$ cat src/rtl/ic_pkg.sv
// Shared definitions for the interconnect memory router.
//   ADDR_W / DATA_W / STRB_W : bus field widths
//   ic_req_t                 : request fields broadcast to every target
//   slot_w()                 : width of a slot index covering N targets plus the error slot
package ic_pkg;

    localparam int ADDR_W = 32;
    localparam int DATA_W = 32;
    localparam int STRB_W = 4;

    typedef struct packed {
        logic              wen;
        logic [STRB_W-1:0] strb;
        logic [DATA_W-1:0] wdata;
        logic [ADDR_W-1:0] addr;
    } ic_req_t;

    // Slot indices 0..n_tgt-1 are targets, n_tgt is the internal error slot.
    function automatic int slot_w(input int n_tgt);
        return (n_tgt < 1) ? 1 : $clog2(n_tgt + 1);
    endfunction

endpackage

$ cat src/rtl/ic_id_fifo.sv
// Ordered FIFO of slot indices for outstanding transactions.
//   g_clk, g_reset : clock, async active-high reset (clears pointers, count, contents)
//   push / wdata   : enqueue an index (caller guarantees !full)
//   pop            : dequeue the head (caller guarantees !empty)
//   head           : oldest entry, routes the response path
//   tail           : newest entry, used to keep a single target outstanding
//   full / empty   : occupancy flags
module ic_id_fifo #(
    parameter int WIDTH = 2,
    parameter int DEPTH = 2
) (
    input  logic             g_clk,
    input  logic             g_reset,
    input  logic             push,
    input  logic [WIDTH-1:0] wdata,
    input  logic             pop,
    output logic [WIDTH-1:0] head,
    output logic [WIDTH-1:0] tail,
    output logic             full,
    output logic             empty
);

    localparam int PTR_W = (DEPTH > 1) ? $clog2(DEPTH) : 1;
    localparam int CNT_W = $clog2(DEPTH + 1);

    logic [WIDTH-1:0] mem [DEPTH];
    logic [PTR_W-1:0] rd_ptr, wr_ptr, tail_ptr;
    logic [CNT_W-1:0] count;

    // Explicit wrap so non-power-of-two-safe and DEPTH=1 both work.
    function automatic logic [PTR_W-1:0] ptr_inc(input logic [PTR_W-1:0] p);
        return (int'(p) == DEPTH - 1) ? '0 : p + PTR_W'(1);
    endfunction

    assign tail_ptr = (wr_ptr == '0) ? PTR_W'(DEPTH - 1) : wr_ptr - PTR_W'(1);
    assign head     = mem[rd_ptr];
    assign tail     = mem[tail_ptr];
    assign full     = (count == CNT_W'(DEPTH));
    assign empty    = (count == '0);

    always_ff @(posedge g_clk or posedge g_reset) begin
        if (g_reset) begin
            rd_ptr <= '0;
            wr_ptr <= '0;
            count  <= '0;
            for (int i = 0; i < DEPTH; i++) mem[i] <= '0;
        end else begin
            if (push) begin
                mem[wr_ptr] <= wdata;
                wr_ptr      <= ptr_inc(wr_ptr);
            end
            if (pop) rd_ptr <= ptr_inc(rd_ptr);
            case ({push, pop})
                2'b10:   count <= count + CNT_W'(1);
                2'b01:   count <= count - CNT_W'(1);
                default: count <= count;
            endcase
        end
    end

endmodule

$ cat src/rtl/ic_mem_router.sv
// Single-initiator to N-target memory router with in-order responses.
//   g_clk, g_reset          : clock, async active-high reset
//   m_req/m_wen/m_strb/
//   m_wdata/m_addr, m_gnt   : initiator request channel
//   m_recv/m_error/m_rdata,
//   m_ack                   : initiator response channel
//   t_req/t_wen/t_strb/
//   t_wdata/t_addr, t_gnt   : per-target request channels (fields broadcast)
//   t_recv/t_error/t_rdata,
//   t_ack                   : per-target response channels
// Unmapped addresses go to an internal error slot that answers with
// m_error=1, m_rdata=0 the cycle after grant.
module ic_mem_router
    import ic_pkg::*;
#(
    parameter int                   N_TGT    = 2,
    parameter logic [32*N_TGT-1:0]  TGT_BASE = {32'h2000_0000, 32'h1000_0000},
    parameter logic [32*N_TGT-1:0]  TGT_MASK = {32'hFFFF_0000, 32'hFFFF_C000},
    parameter int                   DEPTH    = 2
) (
    input  logic                      g_clk,
    input  logic                      g_reset,
    input  logic                      m_req,
    input  logic                      m_wen,
    input  logic [STRB_W-1:0]         m_strb,
    input  logic [DATA_W-1:0]         m_wdata,
    input  logic [ADDR_W-1:0]         m_addr,
    output logic                      m_gnt,
    output logic                      m_recv,
    output logic                      m_error,
    output logic [DATA_W-1:0]         m_rdata,
    input  logic                      m_ack,
    output logic [N_TGT-1:0]          t_req,
    output logic [N_TGT-1:0]          t_wen,
    output logic [STRB_W*N_TGT-1:0]   t_strb,
    output logic [DATA_W*N_TGT-1:0]   t_wdata,
    output logic [ADDR_W*N_TGT-1:0]   t_addr,
    input  logic [N_TGT-1:0]          t_gnt,
    input  logic [N_TGT-1:0]          t_recv,
    input  logic [N_TGT-1:0]          t_error,
    input  logic [DATA_W*N_TGT-1:0]   t_rdata,
    output logic [N_TGT-1:0]          t_ack
);

    localparam int                SLOT_W   = slot_w(N_TGT);
    localparam logic [SLOT_W-1:0] ERR_SLOT = SLOT_W'(N_TGT);

    ic_req_t           req_in;
    logic [N_TGT-1:0]  hit;
    logic [SLOT_W-1:0] sel, head, tail;
    logic              full, empty, rdy, can_issue, push, pop;

    // Holds off issue for the first cycle after reset release.
    always_ff @(posedge g_clk or posedge g_reset) begin
        if (g_reset) rdy <= 1'b0;
        else         rdy <= 1'b1;
    end

    // Address decode, one comparator per target.
    for (genvar i = 0; i < N_TGT; i++) begin : g_dec
        assign hit[i] = (m_addr & TGT_MASK[i*ADDR_W +: ADDR_W]) ==
                        (TGT_BASE[i*ADDR_W +: ADDR_W] & TGT_MASK[i*ADDR_W +: ADDR_W]);
    end

    // Descending scan so the lowest hitting index wins.
    always_comb begin
        sel = ERR_SLOT;
        for (int i = N_TGT - 1; i >= 0; i--) begin
            if (hit[i]) sel = SLOT_W'(i);
        end
    end

    // Only one target may be outstanding at a time; that keeps responses
    // in order without reorder buffering.
    assign can_issue = rdy && !full && (empty || (tail == sel));

    assign req_in = '{wen: m_wen, strb: m_strb, wdata: m_wdata, addr: m_addr};
    assign t_wen   = {N_TGT{req_in.wen}};
    assign t_strb  = {N_TGT{req_in.strb}};
    assign t_wdata = {N_TGT{req_in.wdata}};
    assign t_addr  = {N_TGT{req_in.addr}};

    for (genvar i = 0; i < N_TGT; i++) begin : g_req
        assign t_req[i] = m_req && (sel == SLOT_W'(i)) && can_issue;
    end

    always_comb begin
        m_gnt = 1'b0;
        for (int i = 0; i < N_TGT; i++) begin
            if (sel == SLOT_W'(i)) m_gnt = t_gnt[i] && t_req[i];
        end
        if (sel == ERR_SLOT) m_gnt = can_issue && m_req;
    end

    // Response path follows the oldest outstanding slot.
    always_comb begin
        m_recv  = 1'b0;
        m_error = 1'b0;
        m_rdata = '0;
        t_ack   = '0;
        if (!empty) begin
            if (head == ERR_SLOT) begin
                m_recv  = 1'b1;
                m_error = 1'b1;
            end else begin
                for (int i = 0; i < N_TGT; i++) begin
                    if (head == SLOT_W'(i)) begin
                        m_recv   = t_recv[i];
                        m_error  = t_error[i];
                        m_rdata  = t_rdata[i*DATA_W +: DATA_W];
                        t_ack[i] = m_ack;
                    end
                end
            end
        end
    end

    assign push = m_req && m_gnt;
    assign pop  = m_recv && m_ack;

    ic_id_fifo #(
        .WIDTH (SLOT_W),
        .DEPTH (DEPTH)
    ) u_id_fifo (
        .g_clk   (g_clk),
        .g_reset (g_reset),
        .push    (push),
        .wdata   (sel),
        .pop     (pop),
        .head    (head),
        .tail    (tail),
        .full    (full),
        .empty   (empty)
    );

endmodule

$ cat config.mk
export PLATFORM = ihp-sg13g2
export DESIGN_NAME = ic_mem_router
export DESIGN_NICKNAME = d
export VERILOG_FILES = /design/src/rtl/ic_pkg.sv /design/src/rtl/ic_id_fifo.sv /design/src/rtl/ic_mem_router.sv
export SDC_FILE = /design/constraint.sdc
export NUM_CORES = 1
export LEC_CHECK = 0
export BUFFER_PORTS_ARGS = -buffer_cell sg13g2_buf_2
export CAP_MARGIN = 5
export CORE_ASPECT_RATIO = 1.1
export CORE_MARGIN = 20
export CORE_UTILIZATION = 29
export CTS_CLUSTER_SIZE = 8
export DETAILED_ROUTE_END_ITERATION = 10
export HOLD_SLACK_MARGIN = 0.15
export PLACE_DENSITY = 0.79
export RECOVER_POWER = 25
export SYNTH_ARGS = -nofsm -noshare
export SYNTH_HDL_FRONTEND = slang
export SYNTH_SLANG_ARGS = --single-unit
export TNS_END_PERCENT = 1
$ cat constraint.sdc
create_clock -name g_clk -period 1.3 [get_ports g_clk]
set_input_delay 0.065 -clock g_clk [delete_from_list [all_inputs] [get_ports g_clk]]
set_output_delay 0.065 -clock g_clk [all_outputs]
set_load 0.01 [all_outputs]
# Word level (Yosys, flattened, before mapping)

Index checks and enable logic that the tools add are counted.

Bits of input ports: 143
Bits in registers: 9
Output and inout bits: 177
Word-level logic and storage cells: 80

Add/subtract/negate cells: 5
Equality and inequality tests: 10
Reduce and logical (&&, ||, !) cells: 18
Magnitude comparators: 4
Bitwise logic cells: 3
Muxes and demuxes: 34

Operators by type and width:

| kind                                                        | number |
|---|---|
| 2-to-1 mux 32 bit                                           | 4 |
| 2-to-1 mux 2 bit                                            | 11 |
| == test 18 x 15 -> 1 bit (second input constant)            | 1 |
| == test 16 x 14 -> 1 bit (second input constant)            | 1 |
| 2-to-1 mux 1 bit                                            | 16 |
| logical AND 1 bit                                           | 12 |
| == test 2 bit (second input constant)                       | 4 |
| == test 2 x 1 -> 1 bit (second input constant)              | 3 |
| greater-or-equal comparator 2 bit (second input constant)   | 3 |
| zero test 2 bit                                             | 3 |
| NOT 1 -> 2 bit                                              | 3 |
| bitwise mux 4 bit                                           | 1 |
| one-hot mux 2 bit (2 select lines)                          | 1 |
| adder 1 bit (second input constant)                         | 2 |
| adder 2 x 1 -> 2 bit (second input constant)                | 1 |
| demux 2 bit (select 1 bit)                                  | 1 |
| == test 2 bit                                               | 1 |
| less-than comparator 2 x 1 -> 1 bit (second input constant) | 1 |
| nonzero test 2 bit                                          | 1 |
| subtractor 2 x 1 -> 2 bit (second input constant)           | 1 |
| zero test 1 bit                                             | 1 |
| logical OR 1 bit                                            | 1 |
| subtractor 1 bit (second input constant)                    | 1 |

# Longest topological paths before layout

Gate-level depths: netlist of the first run.

Word-level depth: 17
Gate-level depth with buffers: 8
Depth with buffers taken out: 6

# Modules after synthesis

From an unflattened synthesis of the first run, not the netlist that was laid out.

Cell total of the unflattened synthesis: 330
Area, all modules: 3124.4 um^2

By module, submodules not included:

| module        | cells an instance | times used | seq. area each (um^2) | area each (um^2) |
|---|---|---|---|---|
| ic_mem_router | 301               | 1          | 49.0                  | 2442.2 |
| ic_id_fifo    | 29                | 1          | 391.9                 | 682.2 |

# Worst setup path after synthesis of the first run

OpenSTA, ideal clock, no wires.

Path type: input -> register
Start: input port m_addr[30]
End: register u_id_fifo.mem[2] (netlist bit)
Data required time: 1.178 ns
Setup time: 0.122 ns
Stages on the path: 6
Path buffers: 0
Arrival time: 1.149 ns
Path slack: 0.029 ns
Cell sequence: nor4_2 -> nand4_1 -> a21oi_2 -> mux2_2 -> nor3_1 -> mux2_1

Word-level cells in the longest chain between the ends: 12
Elaborated cells on any way between the ends: 22
Those cells by class: eq/ne: 5; mux: 6; reduce/logical: 11

RTL lines:

| item                            | line                 | text |
|---|---|---|
| from (decl)                     | ic_mem_router.sv:27  | `input logic [ADDR_W-1:0] m_addr,` |
| == test 16 x 14 -> 1 bit        | ic_mem_router.sv:61  | `assign hit[i] = (m_addr & TGT_MASK[i*ADDR_W +: ADDR_W]) ==` |
| 2-to-1 mux 2 bit                | ic_mem_router.sv:69  | `if (hit[i]) sel = SLOT_W'(i);` |
| 2-to-1 mux 2 bit (*)            | ic_mem_router.sv:69  |  |
| == test 2 bit                   | ic_mem_router.sv:75  | `assign can_issue = rdy && !full && (empty \|\| (tail == sel));` |
| logical OR 1 bit                | ic_mem_router.sv:75  |  |
| logical AND 1 bit               | ic_mem_router.sv:75  |  |
| logical AND 1 bit               | ic_mem_router.sv:84  | `assign t_req[i] = m_req && (sel == SLOT_W'(i)) && can_issue;` |
| logical AND 1 bit               | ic_mem_router.sv:90  | `if (sel == SLOT_W'(i)) m_gnt = t_gnt[i] && t_req[i];` |
| 2-to-1 mux 1 bit (2 in a row)   | ic_mem_router.sv:90  |  |
| 2-to-1 mux 1 bit                | ic_mem_router.sv:92  | `if (sel == ERR_SLOT) m_gnt = can_issue && m_req;` |
| logical AND 1 bit               | ic_mem_router.sv:118 | `assign push = m_req && m_gnt;` |
| to (signal, indexed assignment) | ic_id_fifo.sv:49     | `mem[wr_ptr] <= wdata;` |
| to (decl)                       | ic_id_fifo.sv:26     | `logic [WIDTH-1:0] mem [DEPTH];` |

Mark *: on every way between the ends. The rest lies on a longest branch, timed or not.
A chain may end at the register's enable or synchronous reset.

# Worst setup path after layout of the first run

Start: register u_id_fifo.wr_ptr
End: output port t_req[1]

Word-level cells in the longest chain between the ends: 10

RTL lines:

| item                                                    | line                | text |
|---|---|---|
| from (decl)                                             | ic_id_fifo.sv:27    | `logic [PTR_W-1:0] rd_ptr, wr_ptr, tail_ptr;` |
| from (signal assigned)                                  | ic_id_fifo.sv:50    | `wr_ptr <= ptr_inc(wr_ptr);` |
| subtractor 1 bit                                        | ic_id_fifo.sv:35    | `assign tail_ptr = (wr_ptr == '0) ? PTR_W'(DEPTH - 1) : wr_ptr - PTR_W'(1);` |
| 2-to-1 mux 1 bit (*)                                    | ic_id_fifo.sv:35    |  |
| NOT 1 -> 2 bit (implied by the code) (*)                | ic_id_fifo.sv:37    | `assign tail = mem[tail_ptr];` |
| 2-to-1 mux 2 bit (implied by the code) (*) (3 in a row) | ic_id_fifo.sv:37    |  |
| == test 2 bit (*)                                       | ic_mem_router.sv:75 |  |
| logical OR 1 bit (*)                                    | ic_mem_router.sv:75 |  |
| logical AND 1 bit (*)                                   | ic_mem_router.sv:75 |  |
| logical AND 1 bit (*)                                   | ic_mem_router.sv:84 |  |
| to (decl)                                               | ic_mem_router.sv:33 | `output logic [N_TGT-1:0] t_req,` |

Mark *: on every way between the ends. The rest lies on a longest branch, timed or not. The select of a mux whose other input is x is not followed.

==> metrics.txt, run 1 <==
largest net degree at the start of global routing=9; Rows=28; Clock Latency Late Sink=between 0.15 and 0.2 ns; DR WL Metal3=6390 um; Area Overhead vs Synth=50.1%; Arr. time, crit path=between 1 and 1.5 ns; Crit. End Element=output port; global-route wire length before repair=18400 um; initial core utilization=30.2%; GRT Residual Overflow=0; DP Area=around 3800 sq um; Final Max Slew Viols=0; io pins=320; Mapped Area=between 3000 and 4000 sq um; CP max FO=4; Die H=150 um; Synth Instances=334; Hold Violations, Final=0; peak per-stage delay on the critical path=0.20 ns; initial antenna violation count=0; Worst Setup Path Type=register to output port; Final Util=between 40% and 50%; DRC viols=0; Setup TNS=-0.00835 ns; Power Total=around 1.7 mW; Core Footprint=between 10000 and 15000 sq um; max-fanout violation count=0; number of global-route vias before repair=between 2000 and 2500; status=finished, violations left; post-place setup slack=-0.0379 ns; CTS max path bufs=2; synthesized flop and latch total=9; Final setup viols=1; Worst Tran Pin Value=a little under 0.2 ns; final wirelength=13800 um; filler cell count=about 640; Buf+Inv Stages, Crit Path=2; sequential area share after synthesis=approximately 14%; synth unique cells=30; CP cell instances=mux2_1 > buf_1 > a21oi_1 > mux2_2 > or4_1 > nor3_2 > buf_2; commonest cells after routing, fill and taps aside=buf_2, nand2_1, dlygate4sd3_1; antenna-violating nets left=0; Max H-tree Level=1; Tmin final=around 1.3 ns; Hold WC Path Type=input pin to register; R2R depth=6; Slew headroom=roughly 90%; top sig layer=Metal4; DIE AREA=21000 sq um; most common cell after layout, fill and taps aside=buf_2; number of DRC markers in iteration 0=approximately 110; unrepaired setup endpoints after global routing=true; fin nets=~580; violated checks=setup timing; Tap Count=0; CP required=1.24 ns; GRT Resource Usage Total=slightly above 8%; Critical-path top delay cell=dfrbpq_2; PD cells=~360 nW/um^2; leakage=just over 400 nW; Port Buffers=166; CTS sink count=9; Fmax=between 700 and 800 MHz; Worst Hold Depth=4; share of cells above drive strength 1=between 40% and 50%; Worst Skew=0.00119 ns; Top delay family on crit path=multiplexers; Die X=~140 um; crit share post-route=101%; clock buffer count from CTS=3; Max-Cap Viols=0; antenna fix cells=0; Vias=2325; gpl congestion=between 0.6 and 0.7; CP startpoint kind=register; WL Metal2=7060 um; fin area=between 4000 and 5000 sq um; Yosys Warn Count=1; Mean Syn Cell Area=around 9.6 sq um; clock slew at reported path FFs=roughly 0.04 ns; Avg WL per Cell=31.8 um; Clock Tree Root=buf_4; Peak VDD IR=slightly above 9000 uV; CTS tree=built; syn_nets=roughly 480; Crit. path cell count=7; Metal4 wire len=around 370 um; drt via density=roughly 5.4; drt pass-1 iters=4; final worst slack=-0.00835 ns; post-detail-place hpwl=roughly 9200 um
flip-flops by register name, indices dropped and copies added, names as in the netlist:
register          count
u_id_fifo.count       2
u_id_fifo.mem         4
rdy                   1
u_id_fifo.wr_ptr      1
u_id_fifo.rd_ptr      1
through the flow:
step | hold WS (ns) | cells
detailed placement | 0.130 | 375
global placement | 0.130 | 375
finish | 0.252 | 434
floorplan | 0.197 | 334
global route | 0.286 | 434
CTS | 0.249 | 434
path summary, 6_finish.rpt:
| path | from | to | slack, ns |
|---|---|---|---|
| max | u_id_fifo.wr_ptr$_DFFE_PP0P_ | t_req[1] | -0.008 |
| min | m_ack | u_id_fifo.rd_ptr$_DFFE_PP0P_ | 0.25 |
| max reg2reg | u_id_fifo.rd_ptr$_DFFE_PP0P_ | u_id_fifo.count[0]$_DFFE_PP0P_ | 0.09 |
| min reg2reg | u_id_fifo.mem[3]$_DFFE_PP0P_ | u_id_fifo.mem[3]$_DFFE_PP0P_ | 0.35 |
| max in group asynchronous | g_reset | u_id_fifo.rd_ptr$_DFFE_PP0P_ | 0.53 |
| min in group asynchronous | g_reset | u_id_fifo.mem[3]$_DFFE_PP0P_ | 0.51 |
area by class of cell:
type | count | area (sq um) | area share [%]
timing repair buffer | 246 | 2600 | 54.2
inverter | 4 | 25.4 | 0.530
clock buffer | 3 | 43.5 | 0.909
multi-input combinational | 170 | 1660 | 34.7
sequential | 9 | 446 | 9.32
tie | 1 | 7.26 | 0.152
clock inverter | 1 | 5.44 | 0.114
worst register-to-register path, delay by kind of cell (launching register included):
family	cells	stage delay (ns)
multiplexers	1	0.19
AND/OR/NAND/NOR	2	0.34
XOR/XNOR	2	0.25
flip-flops	1	0.21
AO/OA/AOI/OAI	1	0.10
layer usage:
metal / vias up / track usage, %
Metal1: 1152 / -
Metal2: 1106 / 20.6
Metal3: 67 / 12.8
Metal4: 0 / 0.0457
Metal5: - / 0
kinds of logic after synthesis:
kind of cell / after synthesis / share of synthesized area (%)
buffers and inverters: 154 / 34.9
and+or+nand+nor: 110 / 29.6
AOI/OAI and AO/OA: 45 / 13.2
muxes: 11 / 6.37
DFF: 9 / 13.8
xor gates and xnor gates: 4 / 1.82
other: 1 / 0.227
report_power, final:
part | internal, mW | total, mW | switching (mW)
combinational | 0.517 | 1.01 | 0.498
sequential | 0.487 | 0.554 | 0.0671
clock | 0.0869 | 0.151 | 0.0642
total | 1.09 | 1.72 | 0.629
cell usage after synthesis (all sizes together):
cell	count	area [sq um]
or4	2	29.0
or2	2	20.0
nand4	5	54.4
nor2b	1	9.07
a21oi	40	374
nor4	5	98.0
inv	4	23.6
xor2	1	14.5
nand2	71	515
tiehi	1	7.26
nor2	8	61.7
and4	1	14.5
nand2b	4	36.3
mux2	11	203
nand3	2	18.1
buf	150	1090
a21o	1	12.7
dfrbpq	9	441
nor3	5	45.4
and2	2	18.1
nand3b	2	25.4
o21ai	4	36.3
xnor2	3	43.5
timing repair:
item                       CTS  global route
setup endpoints to repair   22            22
hold endpoints to repair   104             0
resized for setup            9            13
hold buffers                52             0
pin swaps                    1             0
setup buffers                3             0
(Power assumes the default switching activity.)
==> run 2: changes to the inputs <==
--- a/config.mk
+++ b/config.mk
@@ -13,9 +13,10 @@
 export CTS_CLUSTER_SIZE = 8
 export DETAILED_ROUTE_END_ITERATION = 10
 export HOLD_SLACK_MARGIN = 0.15
-export PLACE_DENSITY = 0.79
+export PLACE_DENSITY = 0.8
 export RECOVER_POWER = 25
 export SYNTH_ARGS = -nofsm -noshare
 export SYNTH_HDL_FRONTEND = slang
+export SYNTH_HIERARCHICAL = 1
 export SYNTH_SLANG_ARGS = --single-unit
 export TNS_END_PERCENT = 1
==> metrics.txt, run 2 <==
WL Metal2=between 7000 and 8000 um; initial core utilization=30.0%; Crit. path cell count=9; GRT Resource Usage Total=around 7.7%; Fmax=718 MHz; Die H=around 150 um; drt pass-1 iters=4; Worst Skew=approximately 0.0023 ns; peak per-stage delay on the critical path=0.20 ns; number of global-route vias before repair=~2200; Clock Tree Root=buf_4; Crit. End Element=register; largest net degree at the start of global routing=9; Synth area leader=buf_1; worst reg-to-reg setup slack=-0.09 ns; synth top area cells=buf_1, nand2_1, dfrbpq_1; post-detail-place hpwl=between 9000 and 10000 um; CP startpoint kind=register; GRT Residual Overflow=0; Internal=1.03 mW; Power Total=roughly 1.5 mW; Mapped Area=about 3100 sq um; Avg WL per Cell=29.8 um; final worst slack=-0.0935 ns; CTS tree=built; CP cell instances=mux2_2 > or4_1 > o21ai_1 > a221oi_1 > o21ai_1 > buf_1 > nor2_1 > a22oi_1 > xnor2_1; Synth Instances=330; Slew headroom=91.3%; fin area=roughly 4800 sq um; count leader, synth=buf_1; Yosys Warn Count=4; Rows=28; gpl congestion=0.638; Tmin final=about 1.4 ns; Setup TNS=-0.442 ns; share of cells above drive strength 1=between 30% and 40%; Largest register FFs=4; antenna-violating nets left=0; Peak VDD IR=about 7800 uV; global-route wire length before repair=around 18000 um; placed cells=378; CP max FO=4; Port Buffers=166; leakage=~390 nW; Tap Count=0; Most Frequent Cell on Critical Path=o21ai_1; top sig layer=Metal4; Top delay family on crit path=compound AO/OA/AOI/OAI gates; Metal4 wire len=roughly 220 um; Core Footprint=between 10000 and 15000 sq um; Hold Violations, Final=0; DR WL Metal3=roughly 5500 um; initial antenna violation count=0; PD cells=around 320 nW/um^2; Sw Ratio=between 30% and 40%; Worst Setup Path Type=register to register; synth unique cells=28; Top reg by flops=u_id_fifo/mem; syn_nets=473; hold worst-path end=u_id_fifo/rd_ptr$_DFFE_PP0P_; top flop regs=u_id_fifo/mem (4), u_id_fifo/count (2); antenna fix cells=0; R2R depth=9; r2r endpoint=u_id_fifo/count[1]$_DFFE_PP0P_; Switch Pwr=508 uW; drt via density=~5.1; top cells by count, synth=buf_1, nand2_1, a21oi_1; clock buffer count from CTS=3; register share of total power=34.1%; DP Area=about 3800 sq um; final wirelength=between 10000 and 15000 um; most common cell after layout, fill and taps aside=buf_2; Hold WC Path Type=input pin to register; io pins=320; Mean Syn Cell Area=roughly 9.5 sq um; unrepaired setup endpoints after global routing=true; DIE AREA=roughly 21000 sq um; Max H-tree Level=1; fin nets=a little under 600; number of DRC markers in iteration 0=112; Max-Cap Viols=0; Final Max Slew Viols=0; CTS sink count=9; Die X=about 140 um; Clock Latency Late Sink=0.16 ns; CP required=~1.3 ns; sequential area share after synthesis=around 14%; Arr. time, crit path=around 1.4 ns; Final setup viols=7; Worst Tran Pin Value=~0.22 ns; clock slew at reported path FFs=0.04 ns; RR Startpoint=u_id_fifo/wr_ptr$_DFFE_PP0P_; crit share post-route=107%; Hold Crit Start=m_ack; Finished Layout Cells=~440; synthesized flop and latch total=9; Critical-path top delay cell=dfrbpq_2; ys flop type=dfrbpq_1; clock power share=around a tenth; Vias=2225; violated checks=setup timing; Area Overhead vs Synth=53.4%; Worst Hold Depth=4; Synth top area share=34.4%; status=finished, violations left; Buf+Inv Stages, Crit Path=1; max-fanout violation count=0; DRC viols=0; commonest cells after routing, fill and taps aside=buf_2, nand2_1, buf_1; CTS max path bufs=2; Comb power frac=56.2%
[run 2: logic make-up after synthesis]
family                    Yosys count  share of synthesized area, %
AOI/OAI and AO/OA                  45                          13.3
xor gates and xnor gates            5                          2.32
buffers and inverters             157                          36.1
DFF                                 9                          14.1
muxes                               8                          4.65
other                               1                         0.232
and+or+nand+nor                   105                          29.3
[run 2: power by group through the flow]
stage | Clock (mW) | Sequential, mW | Combinational (mW)
2_1_floorplan | 0 | 0.523 | 0.450
3_3_place_gp | 0 | 0.521 | 0.655
3_5_place_dp | 0 | 0.527 | 0.669
4_1_cts | 0.153 | 0.527 | 0.835
5_1_grt | 0.162 | 0.534 | 0.931
6_report | 0.149 | 0.525 | 0.867
[run 2: cell type report]
| cell class | instances | area, sq um |
|---|---|---|
| fillers | 661 | 5620 |
| tie cells | 1 | 7.26 |
| clock buffers | 3 | 43.5 |
| multi-input cells | 163 | 1610 |
| clock inverters | 1 | 5.44 |
| inverters | 8 | 45.4 |
| repair buffers | 252 | 2640 |
| flip-flops and latches | 9 | 445 |
[run 2: how the worst max path moves through the flow]
| stage | start | endpoint | slack, ns |
|---|---|---|---|
| 3_5_place_dp | u_id_fifo/wr_ptr$_DFFE_PP0P_ | u_id_fifo/count[0]$_DFFE_PP0P_ | -0.09 |
| 4_1_cts | u_id_fifo/wr_ptr$_DFFE_PP0P_ | u_id_fifo/count[0]$_DFFE_PP0P_ | -0.08 |
| 5_1_grt | u_id_fifo/wr_ptr$_DFFE_PP0P_ | u_id_fifo/count[0]$_DFFE_PP0P_ | -0.15 |
| 6_report | u_id_fifo/wr_ptr$_DFFE_PP0P_ | u_id_fifo/count[1]$_DFFE_PP0P_ | -0.09 |
| 2_1_floorplan | u_id_fifo/wr_ptr$_DFFE_PP0P_ | u_id_fifo/mem[3]$_DFFE_PP0P_ | -0.20 |
| 3_3_place_gp | u_id_fifo/wr_ptr$_DFFE_PP0P_ | u_id_fifo/count[0]$_DFFE_PP0P_ | -0.04 |
[run 2: tightest hold or removal path, cell delays in order]
cell and delay, ns:
buf_2 0.06, nand2_1 0.06, nor2_1 0.10, xor2_1 0.07
[run 2: what timing repair did]
item	4_1_cts	5_1_grt
gates resized for setup	8	21
hold buffers	52	0
endpoints found under the setup margin	32	38
hold endpoints to repair	103	0
pin swaps	2	2
setup buffers	2	1
[run 2: stage by stage]
stage               util [%]  hold slack [ns]  worst slack, ns
floorplan                  -            0.160           -0.199
global placement        36.4            0.130          -0.0366
detailed placement      36.4            0.130          -0.0856
CTS                     45.3            0.223          -0.0757
global route            46.0            0.255           -0.146
finish                  46.0            0.222          -0.0935
[run 2: layer usage]
layer   up-vias  GRT usage (%)
Metal3       54           11.4
Metal4        0          0.115
Metal2     1034           20.6
Metal1     1137              -
Metal5        -              0
